<file path="src/rtl/ula.sv">
`default_nettype none
// ============================================================================
// Module   : ula
// Purpose  : Two-function arithmetic unit (A+B or A-B) with registered result
//            and status flags. Acts as one pipeline stage: inputs sampled on
//            a rising clk edge appear on the outputs right after that edge.
// Ports    : clk   - system clock, rising-edge active
//            rst   - synchronous active-high reset
//            A, B  - operands (unsigned or two's-complement)
//            sel   - 0 = A+B, 1 = A-B
//            saida - registered result
//            carry - add: carry-out, sub: borrow (A < B unsigned)
//            ovf   - signed overflow of the selected operation
//            zero  - result equals zero
//            neg   - result MSB
// Revision : 1.0 - initial release
// ============================================================================
module ula #(
  parameter int WIDTH = 16
) (
  input  logic             clk,
  input  logic             rst,
  input  logic [WIDTH-1:0] A,
  input  logic [WIDTH-1:0] B,
  input  logic             sel,
  output logic [WIDTH-1:0] saida,
  output logic             carry,
  output logic             ovf,
  output logic             zero,
  output logic             neg
);

  localparam logic [WIDTH:0] ONE_EXT = {{WIDTH{1'b0}}, 1'b1};

  logic [WIDTH:0]   add_ext;
  logic [WIDTH:0]   sub_ext;
  logic [WIDTH-1:0] result_next;
  logic             carry_next;
  logic             ovf_next;

  logic [WIDTH-1:0] result_q;
  logic             carry_q;
  logic             ovf_q;

  // Subtraction is A + ~B + 1; its top bit is the "no borrow" indicator, so
  // the borrow flag is its inverse.
  assign add_ext = {1'b0, A} + {1'b0, B};
  assign sub_ext = {1'b0, A} + {1'b0, ~B} + ONE_EXT;

  always_comb begin
    result_next = add_ext[WIDTH-1:0];
    carry_next  = add_ext[WIDTH];
    ovf_next    = 1'b0;
    if (sel) begin
      result_next = sub_ext[WIDTH-1:0];
      carry_next  = ~sub_ext[WIDTH];
      // Signs differ and the result's sign departs from A's.
      ovf_next    = (A[WIDTH-1] != B[WIDTH-1]) &&
                    (result_next[WIDTH-1] != A[WIDTH-1]);
    end else begin
      // Signs equal and the result's sign departs from theirs.
      ovf_next    = (A[WIDTH-1] == B[WIDTH-1]) &&
                    (result_next[WIDTH-1] != A[WIDTH-1]);
    end
  end

  always_ff @(posedge clk) begin
    if (rst) begin
      result_q <= '0;
      carry_q  <= 1'b0;
      ovf_q    <= 1'b0;
    end else begin
      result_q <= result_next;
      carry_q  <= carry_next;
      ovf_q    <= ovf_next;
    end
  end

  // zero/neg are pure functions of the registered result, so after reset
  // they read zero=1, neg=0 without needing their own flops.
  assign saida = result_q;
  assign carry = carry_q;
  assign ovf   = ovf_q;
  assign zero  = (result_q == '0);
  assign neg   = result_q[WIDTH-1];

endmodule
`default_nettype wire

</file>
<file path="config.mk">
export PLATFORM = ihp-sg13g2
export DESIGN_NAME = ula
export DESIGN_NICKNAME = d
export VERILOG_FILES = /design/src/rtl/ula.sv
export SDC_FILE = /design/constraint.sdc
export NUM_CORES = 1
export LEC_CHECK = 0
export ABC_AREA = 0
export BUFFER_PORTS_ARGS = -buffer_cell sg13g2_buf_2
export CAP_MARGIN = 25
export CORE_MARGIN = 35
export CORE_UTILIZATION = 25
export DETAILED_ROUTE_END_ITERATION = 12
export GPL_ROUTABILITY_DRIVEN = 0
export HOLD_SLACK_MARGIN = 0.15
export SLEW_MARGIN = 10
export SYNTH_ARGS = -nofsm -noshare
export SYNTH_HDL_FRONTEND = slang
export SYNTH_SLANG_ARGS = --single-unit
</file>
<file path="constraint.sdc">
create_clock -name clk -period 2.2 [get_ports clk]
set_input_delay 0.44 -clock clk [delete_from_list [all_inputs] [get_ports clk]]
set_output_delay 0.44 -clock clk [all_outputs]
set_load 0.005 [all_outputs]
</file>
# After elaboration in Yosys (flattened, before gate mapping)
# Index checks and enable logic that the tools add are counted.
# word_totals
input_bits	35
register_bits	18
out_inout_bits	20
# classes
n_addsub	3
bitwise_logic	2
n_mux	3
n_reduce_logical	3
eq_ne	4
# ops
op	n
$add A16 B16 Y17	2
$add A17 B1 Y17 const B	1
$logic_not A16 Y1	1
$mux W16	1
$not A16 Y16	1
$ne A1 B1 Y1	3
$logic_and A1 B1 Y1	2
$mux W1	2
$eq A1 B1 Y1	1
$not A1 Y1	1

# Depth between registers and ports, before layout
# Gate-level depths: netlist of run 1.
# logic_depth
depth_word	6
ltp_mapped	12
ltp_nobuf	10

# Worst setup path after synthesis of run 1
# OpenSTA, ideal clock, no wires.
# synth_path
path_kind	input to register
from	input B[5]
to	register ovf_q, in the netlist ovf
path_slack_ns	0.270
n_path_buf	2
required_ns	2.078
arrival_ns	1.807
cell_stages	12
cell_sequence	buf_8 > a21o_1 > a21oi_1 > nand3_1 > a22oi_1 > buf_2 > nor3_1 > nor4_2 > nor4_1 > nor3_1 > mux2_1 > nand3b_1
# synth_via
elab_chain_cells	6
# synth_rtl
element	line	source
start: declaration	24	input logic [WIDTH-1:0] B,
$not A16 Y16	48	assign sub_ext = {1'b0, A} + {1'b0, ~B} + ONE_EXT;
$add A16 B16 Y17	48	
$add A17 B1 Y17	48	
$ne A1 B1 Y1	59	(result_next[WIDTH-1] != A[WIDTH-1]);
$logic_and A1 B1 Y1	58	ovf_next = (A[WIDTH-1] != B[WIDTH-1]) &&
$mux W1 (*)	54	if (sel) begin
end signal: assignment	75	ovf_q <= ovf_next;
end: declaration	43	logic ovf_q;
# Every way passes the cells marked *; elsewhere a longest branch is shown, timed or not.
# A chain may end at the register's enable or synchronous reset.

# Worst setup path in the final report of run 1
# layout_path
from	input B[0]
to	register result_q[15], in the netlist saida[15]
# layout_via
elab_chain_cells	4
# layout_rtl
element	line	source
$not A16 Y16	48	
$add A16 B16 Y17	48	
$add A17 B1 Y17	48	
$mux W16 (*)	54	
end signal: assignment	73	result_q <= result_next;
end: declaration	41	logic [WIDTH-1:0] result_q;
# Marks and branches as above.

==> run metrics, run 1 <==
outcome=finished clean; ANT cells=0; CTS Hold Buffers Added=0; clock-pin slew on the worst setup and hold paths=0.04 ns; P per Cell Area=211.7 mW/mm²; #FFs+latches synth=18; syn avg cell area=11.84 µm²; CTS Buf Count=5; final hold violation count=0; Post-CTS Resized=0; Final #Nets=459; CTS Buffer Depth=2; sequential element share of the synthesized area=22.04%; worst hold path type=in -> reg; DP Wirelength=9.123 mm; critical path capture point type=flip-flop; WP data arrival=2.12 ns; Peak Freq=483.8 MHz; synthesized area=0.004001 mm²; Vias/cell=6.111; RSZ-0062 raised after global routing=no; std cell rows=32; max-fanout violation count=0; die footprint=0.03861 mm²; Post-Syn Instances=338; Area Overhead vs Synth=17.32%; DRT Pass-1 Iters=4; vias=2591; Clock Sinks=18; detailed-route wire length per cell=24.70 µm; Ys Warns=1; Iter 0 DRT Violations=180; first-pass GRT wire length=16.00 mm; IR drop worst, VDD=9.723 mV; GRT Residual Overflow=0; CP Max Fanout=7; Max-slew headroom=87.68%; DRC Markers=0; period utilization=93.95%; Commonest cells post-synth=nor2_1, o21ai_1, a21oi_1; synth top area cells=dfrbpq_1, nor2_1, o21ai_1, a21oi_1, nand2_1; top cell type's share of synthesized area=22.04%; cell taking the most area after synthesis=dfrbpq_1; dominant synthesized flop cell=dfrbpq_1; Final Instance Area=0.004694 mm²; largest net degree at the start of global routing=9; Fillers=1082; share of cells above drive strength 1=15.57%; core area=0.01527 mm²; # H-tree levels=2; CTS tree=done; chip height=196.5 µm; Slew Limit Fails=0; placed cell areas=0.004610 mm²; IO Count=55; Reg area=881.8 µm²; total track usage=3.499%; Critical Path RT=2.25 ns; area of the multi-input gates=0.002825 mm²; initial core utilization=26.20%; Final setup viols=0; Clock Tree Root=buf_4; Total Power=993.9 µW; total wire length=10.47 mm; tap cells=0; IO buf count=54; Final Critical Period=2.067 ns; Die Span X=196.5 µm; Netlist cell types=35; residual antenna-violating net count after detailed routing=0; Startpoint Class=input pin; max_cap viols=0; antenna violations before repair=0; CP Class=in -> reg; vias in the first global route=2514; Pleak=670.7 nW; Tightest Pin Transition=0.3089 ns; most numerous cell in the Yosys netlist=nor2_1; setup bufs post-CTS=0
routing by layer:
layer / up-vias / wire (µm) / track usage [%] / share of wire, %
Metal3: 51 / 4990 / 6.039 / 48
Metal5: - / 0 / 0 / 0
Metal2: 1179 / 5299 / 8.154 / 51
Metal4: 0 / 182 / 0 / 1.7
Metal1: 1361 / - / - / -
flip-flops by register name, summed over array words and instances, names as in the netlist:
signal	cells
saida	16
carry	1
ovf	1
stage by stage:
stage	setup TNS [ns]	cells	hold WS (ns)	worst slack [ns]	util (%)
after floorplan	0	355	0.5543	0.2705	-
after global placement	0	417	0.6260	0.06525	30.19
after detailed placement	-0.01779	417	0.6306	-0.01779	30.19
after CTS	0	424	0.4326	0.1752	30.74
after global routing	0	424	0.4399	0.01721	30.74
final	0	424	0.4358	0.1331	30.74
cells in the final DEF (no fill, tap or decap):
master and count:
nand3_1 17, a21o_2 1, o21ai_1 31, buf_2 55, nor2_1 40, dfrbpq_1 18
nor2b_1 8, a21o_1 11, or3_1 3, buf_1 21, nor4_1 8, a22oi_1 10
buf_4 5, or4_2 1, and4_1 2, and2_1 6, and3_1 6, inv_2 1
nand2b_1 14, xor2_1 7, xnor2_1 12, nor3_1 19, nor2b_2 1, nand4_1 6
a21oi_1 28, nand2_1 26, mux2_1 4, or4_1 2, nand3b_1 4, tiehi 18
or2_1 6, a221oi_1 8, nor4_2 2, inv_1 23
cell type report:
| type | instances | share of cell area, % |
|---|---|---|
| tie | 18 | 2.783 |
| timing repair buffer | 76 | 13.88 |
| sequential | 18 | 18.79 |
| clock inverter | 2 | 0.2319 |
| multi-input combinational | 283 | 60.19 |
| clock buffer | 5 | 1.546 |
| inverter | 22 | 2.590 |
critical path, stage by stage:
cell and delay [ns]:
buf_2 0.09, nor2b_1 0.08, o21ai_1 0.16, a22oi_1 0.14
a221oi_1 0.26, nor4_2 0.12, a21o_2 0.17, o21ai_1 0.22
a21o_1 0.19, a21o_1 0.13, nand4_1 0.11
path summary, 6_finish.rpt:
check,start,end,slack (ns),cells after the start
setup / recovery,B[0],saida[15],0.13,11
hold / removal,rst,saida[11],0.44,2
report_power, final:
part | switching, mW | internal (mW)
clock | 0.0719 | 0.0860
sequential | 0.0132 | 0.490
combinational | 0.188 | 0.145
total | 0.273 | 0.720
kinds of logic after synthesis:
family                 Yosys count  synth area share, %
AO/OA/AOI/OAI                   89                22.85
XOR/XNOR                        19                6.894
buffers and inverters           36                7.166
flip-flops                      18                22.04
multiplexers                     4                1.814
other                            1               0.1814
AND/OR/NAND/NOR                171                39.05
No activity file was read; power rests on OpenSTA's default activity.
==> run 2: changes to the inputs <==
--- a/config.mk
+++ b/config.mk
@@ -8,11 +8,14 @@
 export ABC_AREA = 0
 export BUFFER_PORTS_ARGS = -buffer_cell sg13g2_buf_2
 export CAP_MARGIN = 25
+export CELL_PAD_IN_SITES_DETAIL_PLACEMENT = 0
+export CELL_PAD_IN_SITES_GLOBAL_PLACEMENT = 1
 export CORE_MARGIN = 35
 export CORE_UTILIZATION = 25
 export DETAILED_ROUTE_END_ITERATION = 12
 export GPL_ROUTABILITY_DRIVEN = 0
 export HOLD_SLACK_MARGIN = 0.15
+export PLACE_DENSITY_LB_ADDON = 0.1
 export SLEW_MARGIN = 10
 export SYNTH_ARGS = -nofsm -noshare
 export SYNTH_HDL_FRONTEND = slang
==> run metrics, run 2 (synthesis results as in run 1) <==
outcome=finished clean (unchanged); DRT Pass-1 Iters=4 (unchanged); Max-slew headroom=88.86% (was 87.68%); critical path capture point type=flip-flop (unchanged); detailed-route wire length per cell=24.40 µm (was 24.70 µm); Final #Nets=483 (was 459); Tightest Pin Transition=0.2792 ns (was 0.3089 ns); WP data arrival=2.10 ns (was 2.12 ns); grt Metal2 use=8.131% (was 8.154%); vias=2549 (was 2591); CTS Buf Count=5 (unchanged); antenna violations before repair=0 (unchanged); CTS Buffer Depth=2 (unchanged); total wire length=10.93 mm (was 10.47 mm); Startpoint Class=input pin (unchanged); die footprint=0.03861 mm² (unchanged); IO Count=55 (unchanged); Total Power=1.013 mW (was 993.9 µW); DP Wirelength=9.519 mm (was 9.123 mm); Peak Freq=486.6 MHz (was 483.8 MHz); # H-tree levels=2 (unchanged); Pleak=657.4 nW (was 670.7 nW); chip height=196.5 µm (unchanged); initial core utilization=26.20% (unchanged); P per Cell Area=207.8 mW/mm² (was 211.7 mW/mm²); GRT Residual Overflow=0 (unchanged); Die Span X=196.5 µm (unchanged); Slew Limit Fails=0 (unchanged); ANT cells=0 (unchanged); Metal4 wire length=15 µm (was 182 µm); tap cells=0 (unchanged); Clock Sinks=18 (unchanged); IO buf count=54 (unchanged); Metal3 Use GR=7.066% (was 6.039%); CP Class=in -> reg (unchanged); Final Critical Period=2.055 ns (was 2.067 ns); largest net degree at the start of global routing=9 (unchanged); CTS tree=done (unchanged); Vias/cell=5.690 (was 6.111); clock-pin slew on the worst setup and hold paths=0.04 ns (about the same); Critical Path RT=2.24 ns (was 2.25 ns); WL Metal2=5.406 mm (was 5.299 mm); DRC Markers=0 (unchanged); GR Util Metal4=0% (unchanged); share of cells above drive strength 1=15.40% (was 15.57%); IR drop worst, VDD=1.824 mV (was 9.723 mV); Fin Setup TNS=0 ns (unchanged); final hold violation count=0 (unchanged); core area=0.01527 mm² (unchanged); Fillers=1087 (was 1082); max_cap viols=0 (unchanged); Iter 0 DRT Violations=115 (was 180); area of the multi-input gates=0.002825 mm² (unchanged); CP startpoint=A[2] (was B[0]); Clock Tree Root=buf_4 (unchanged); Area Overhead vs Synth=21.81% (was 17.32%); max FFs per register=16 (unchanged); period utilization=93.41% (was 93.95%); vias in the first global route=2706 (was 2514); routed wl Metal3=5.509 mm (was 4.990 mm); worst hold path type=in -> reg (unchanged); max-fanout violation count=0 (unchanged); HP Start=A[0] (was rst); most common cell after layout, fill and taps aside=buf_2 (unchanged); residual antenna-violating net count after detailed routing=0 (unchanged); total track usage=3.780% (was 3.499%); Reg area=881.8 µm² (unchanged); CP Max Fanout=5 (was 7); Final setup viols=0 (unchanged); most frequent cells in the layout=buf_2, buf_1, nor2_1 (was buf_2, nor2_1, o21ai_1); first-pass GRT wire length=17.21 mm (was 16.00 mm); Top Usage Layer GRT=Metal2 (unchanged); std cell rows=32 (unchanged)
[run 2: changes by cell type in the layout (fill, tap and decap cells not counted), sizes merged]
cell / previous run / this run
buf: 81 / 105
[run 2: cell type report]
| cell class | instances | area share, % |
|---|---|---|
| Clock buffer | 5 | 1.489 |
| Sequential cell | 18 | 18.09 |
| Inverter | 22 | 2.494 |
| Tie cell | 18 | 2.681 |
| Timing Repair Buffer | 100 | 17.05 |
| Multi-Input combinational cell | 283 | 57.97 |
| Clock inverter | 2 | 0.2234 |
[run 2: layer usage]
| layer | up-vias | part of all wire, % |
|---|---|---|
| Metal1 | 1418 | - |
| Metal2 | 1127 | 49 |
| Metal3 | 4 | 50 |
| Metal4 | 0 | 0.14 |
| Metal5 | - | 0 |
[run 2: timing repair]
item,in CTS,in global routing
gates resized for setup,0,0
setup buffers,0,2
endpoints found under the hold margin,0,0
endpoints found under the setup margin,0,2
hold buffers,0,0
[run 2: final timing paths]
check  depth (start not counted)  slack (ns)       end
max                           13        0.14     carry
min                            3        0.50  saida[0]
[run 2: metrics by stage]
stage               std cells  hold slack, ns  utilization [%]  area, µm²  setup slack (ns)
CTS                       446          0.4963            31.82       4859            0.1279
global placement          439          0.6677            31.27       4776          -0.05987
global route              448          0.5095            31.92       4873         -0.003470
floorplan                 355          0.5543                -       4124            0.2705
finish                    448          0.5023            31.92       4873            0.1450
detailed placement        439          0.6665            31.27       4776          -0.07111
[run 2: report_power, final]
group	total [mW]	switching, mW	internal (mW)
combinational	0.345	0.191	0.153
clock	0.164	0.0773	0.0862
sequential	0.504	0.0143	0.490
total	1.01	0.283	0.729
[run 2: worst max-delay path, cell delays in order]
cell and delay, ns:
buf_2 0.06, buf_1 0.08, nand2b_1 0.13, and3_1 0.12, a21oi_1 0.16, a221oi_1 0.16, nor4_2 0.23, a21o_2 0.17
o21ai_1 0.12, buf_1 0.11, o21ai_1 0.09, o21ai_1 0.07, a221oi_1 0.15
==> run 3: changes to the inputs <==
==> constraint.sdc (replaced) <==
create_clock -name clk -period 1.7 [get_ports clk]
set_input_delay 0.34 -clock clk [delete_from_list [all_inputs] [get_ports clk]]
set_output_delay 0.34 -clock clk [all_outputs]
set_load 0.005 [all_outputs]
==> run metrics, run 3 (synthesis results as in run 1) <==
Util after Layout=37.21% (was 31.92%); vias=2876 (was 2549); clock-pin slew on the worst setup and hold paths=0.04 ns (about the same); WP buf/inv=4 (was 3); chip height=196.5 µm (unchanged); failing checks=setup timing; Final Critical Period=1.888 ns; DR top layer=Metal4 (unchanged); total track usage=4.005% (was 3.780%); routed wl Metal3=5.789 mm (was 5.509 mm); Die Span X=196.5 µm (unchanged); hold slack=0.4382 ns (was 0.5023 ns); Fin Setup TNS=-1.304 ns (was 0 ns); RSZ-0062 raised after global routing=yes; core area=0.01527 mm² (unchanged); WL Metal2=5.993 mm (was 5.406 mm); worst-path cell with the longest stage delay=nor4_2 (unchanged); most frequent cells in the layout=buf_1, buf_2, nor2_1 (was buf_2, buf_1, nor2_1); Final #Nets=564 (was 483); CTS Buf Count=5 (unchanged); dpl ws=-0.5135 ns (was -0.07111 ns); period utilization=111.1%; CTS tree=done (unchanged); Max-slew headroom=89.80% (was 88.86%); most common cell after layout, fill and taps aside=buf_1 (was buf_2); max-fanout violation count=0 (unchanged); max FFs per register=16 (unchanged); final hold violation count=0 (unchanged); Slew Limit Fails=0 (unchanged); share of cells above drive strength 1=17.96% (was 15.40%); IO Count=55 (unchanged); CP Class=in -> reg (unchanged); ANT cells=0 (unchanged); # placed instances=489 (was 439); max_cap viols=0 (unchanged); initial core utilization=26.20% (unchanged); Vias/cell=5.437 (was 5.690); IR drop worst, VDD=3.544 mV (was 1.824 mV); Final setup viols=9 (was 0); total wire length=11.85 mm (was 10.93 mm); outcome=finished with violations (was finished clean); GRT Residual Overflow=0 (unchanged); Clock Tree Root=buf_4 (unchanged); IO buf count=54 (unchanged); vias in the first global route=3011 (was 2706); Area Overhead vs Synth=42.04% (was 21.81%); WP data arrival=1.93 ns (was 2.10 ns); max incr delay on CP=0.21 ns (was 0.23 ns); CP Max Fanout=6 (was 5); Iter 0 DRT Violations=120 (was 115); DP Wirelength=10.13 mm (was 9.519 mm); Final WS setup=-0.1883 ns (was 0.1450 ns); Startpoint Class=input pin (unchanged); CP cell instances=buf_16 > nand3b_1 > buf_2 > buf_1 > and3_1 > a21oi_2 > a221oi_1 > nor4_2 > a21o_2 > o21ai_1 > buf_1 > o21ai_1 > o21ai_1 > a221oi_1 (was buf_2 > buf_1 > nand2b_1 > and3_1 > a21oi_1 > a221oi_1 > nor4_2 > a21o_2 > o21ai_1 > buf_1 > o21ai_1 > o21ai_1 > a221oi_1); Non-Filler Instances=529 (was 448); critical path depth in cells=14 (was 13); critical path capture point type=flip-flop (unchanged); residual antenna-violating net count after detailed routing=0 (unchanged); Pleak=613.1 nW (was 657.4 nW); P per Cell Area=245.4 mW/mm² (was 207.8 mW/mm²); Clock Sinks=18 (unchanged); cell mode on critical path=o21ai_1 (unchanged); CP delay by family, top=compound AO/OA/AOI/OAI gates (unchanged); DRT Pass-1 Iters=4 (unchanged); std cell rows=32 (unchanged); CTS Hold Buffers Added=0 (unchanged); Metal4 wire length=65 µm (was 15 µm); Fillers=1079 (was 1087); CTS Buffer Depth=2 (unchanged); antenna violations before repair=0 (unchanged); Tightest Pin Transition=0.2557 ns (was 0.2792 ns); Peak Freq=529.6 MHz; detailed-route wire length per cell=22.40 µm (was 24.40 µm); DRC Markers=0 (unchanged); # H-tree levels=2 (unchanged); largest net degree at the start of global routing=9 (unchanged); die footprint=0.03861 mm² (unchanged); worst hold path type=in -> reg (unchanged); Critical Path RT=1.74 ns (was 2.24 ns); tap cells=0 (unchanged); first-pass GRT wire length=18.30 mm (was 17.21 mm); Hold Path Cell Cnt=3 (unchanged)
[run 3: routing by layer]
| metal | vias up | track usage [%] |
|---|---|---|
| Metal1 | 1577 | - |
| Metal2 | 1277 | 8.740 |
| Metal3 | 22 | 7.376 |
| Metal4 | 0 | 0.01106 |
| Metal5 | - | 0 |
[run 3: worst paths after layout]
check  startpoint  endpoint  slack [ns]
max          A[0]     carry       -0.19
min         B[15]     carry        0.44
[run 3: area by class of cell]
| cell class | count | area [µm²] | area share, % |
|---|---|---|---|
| multi-input combinational | 283 | 2930 | 51.56 |
| timing repair buffer | 181 | 1535 | 27.01 |
| sequential | 18 | 881.8 | 15.52 |
| tie | 18 | 130.6 | 2.299 |
| inverter | 22 | 121.6 | 2.139 |
| clock buffer | 5 | 72.58 | 1.277 |
| clock inverter | 2 | 10.89 | 0.1916 |
[run 3: metrics by stage]
stage	power [mW]	cell area (µm²)
finish	1.395	5683
global route	1.491	5683
CTS	1.388	5525
detailed placement	1.146	5146
global placement	1.142	5146
floorplan	0.9280	4131
[run 3: repair_timing]
| item | 4_1_cts | 5_1_grt |
|---|---|---|
| gates resized for setup | 8 | 19 |
| setup buffers | 24 | 10 |
| pin swaps | 23 | 26 |
| setup endpoints to repair | 8 | 12 |
| endpoints found under the hold margin | 0 | 0 |
[run 3: power by group]
part           internal, mW  switching [mW]  total, mW
Sequential            0.634          0.0196      0.653
Clock                 0.111          0.0962      0.208
Combinational         0.257           0.276      0.533
Total                  1.00           0.392       1.39
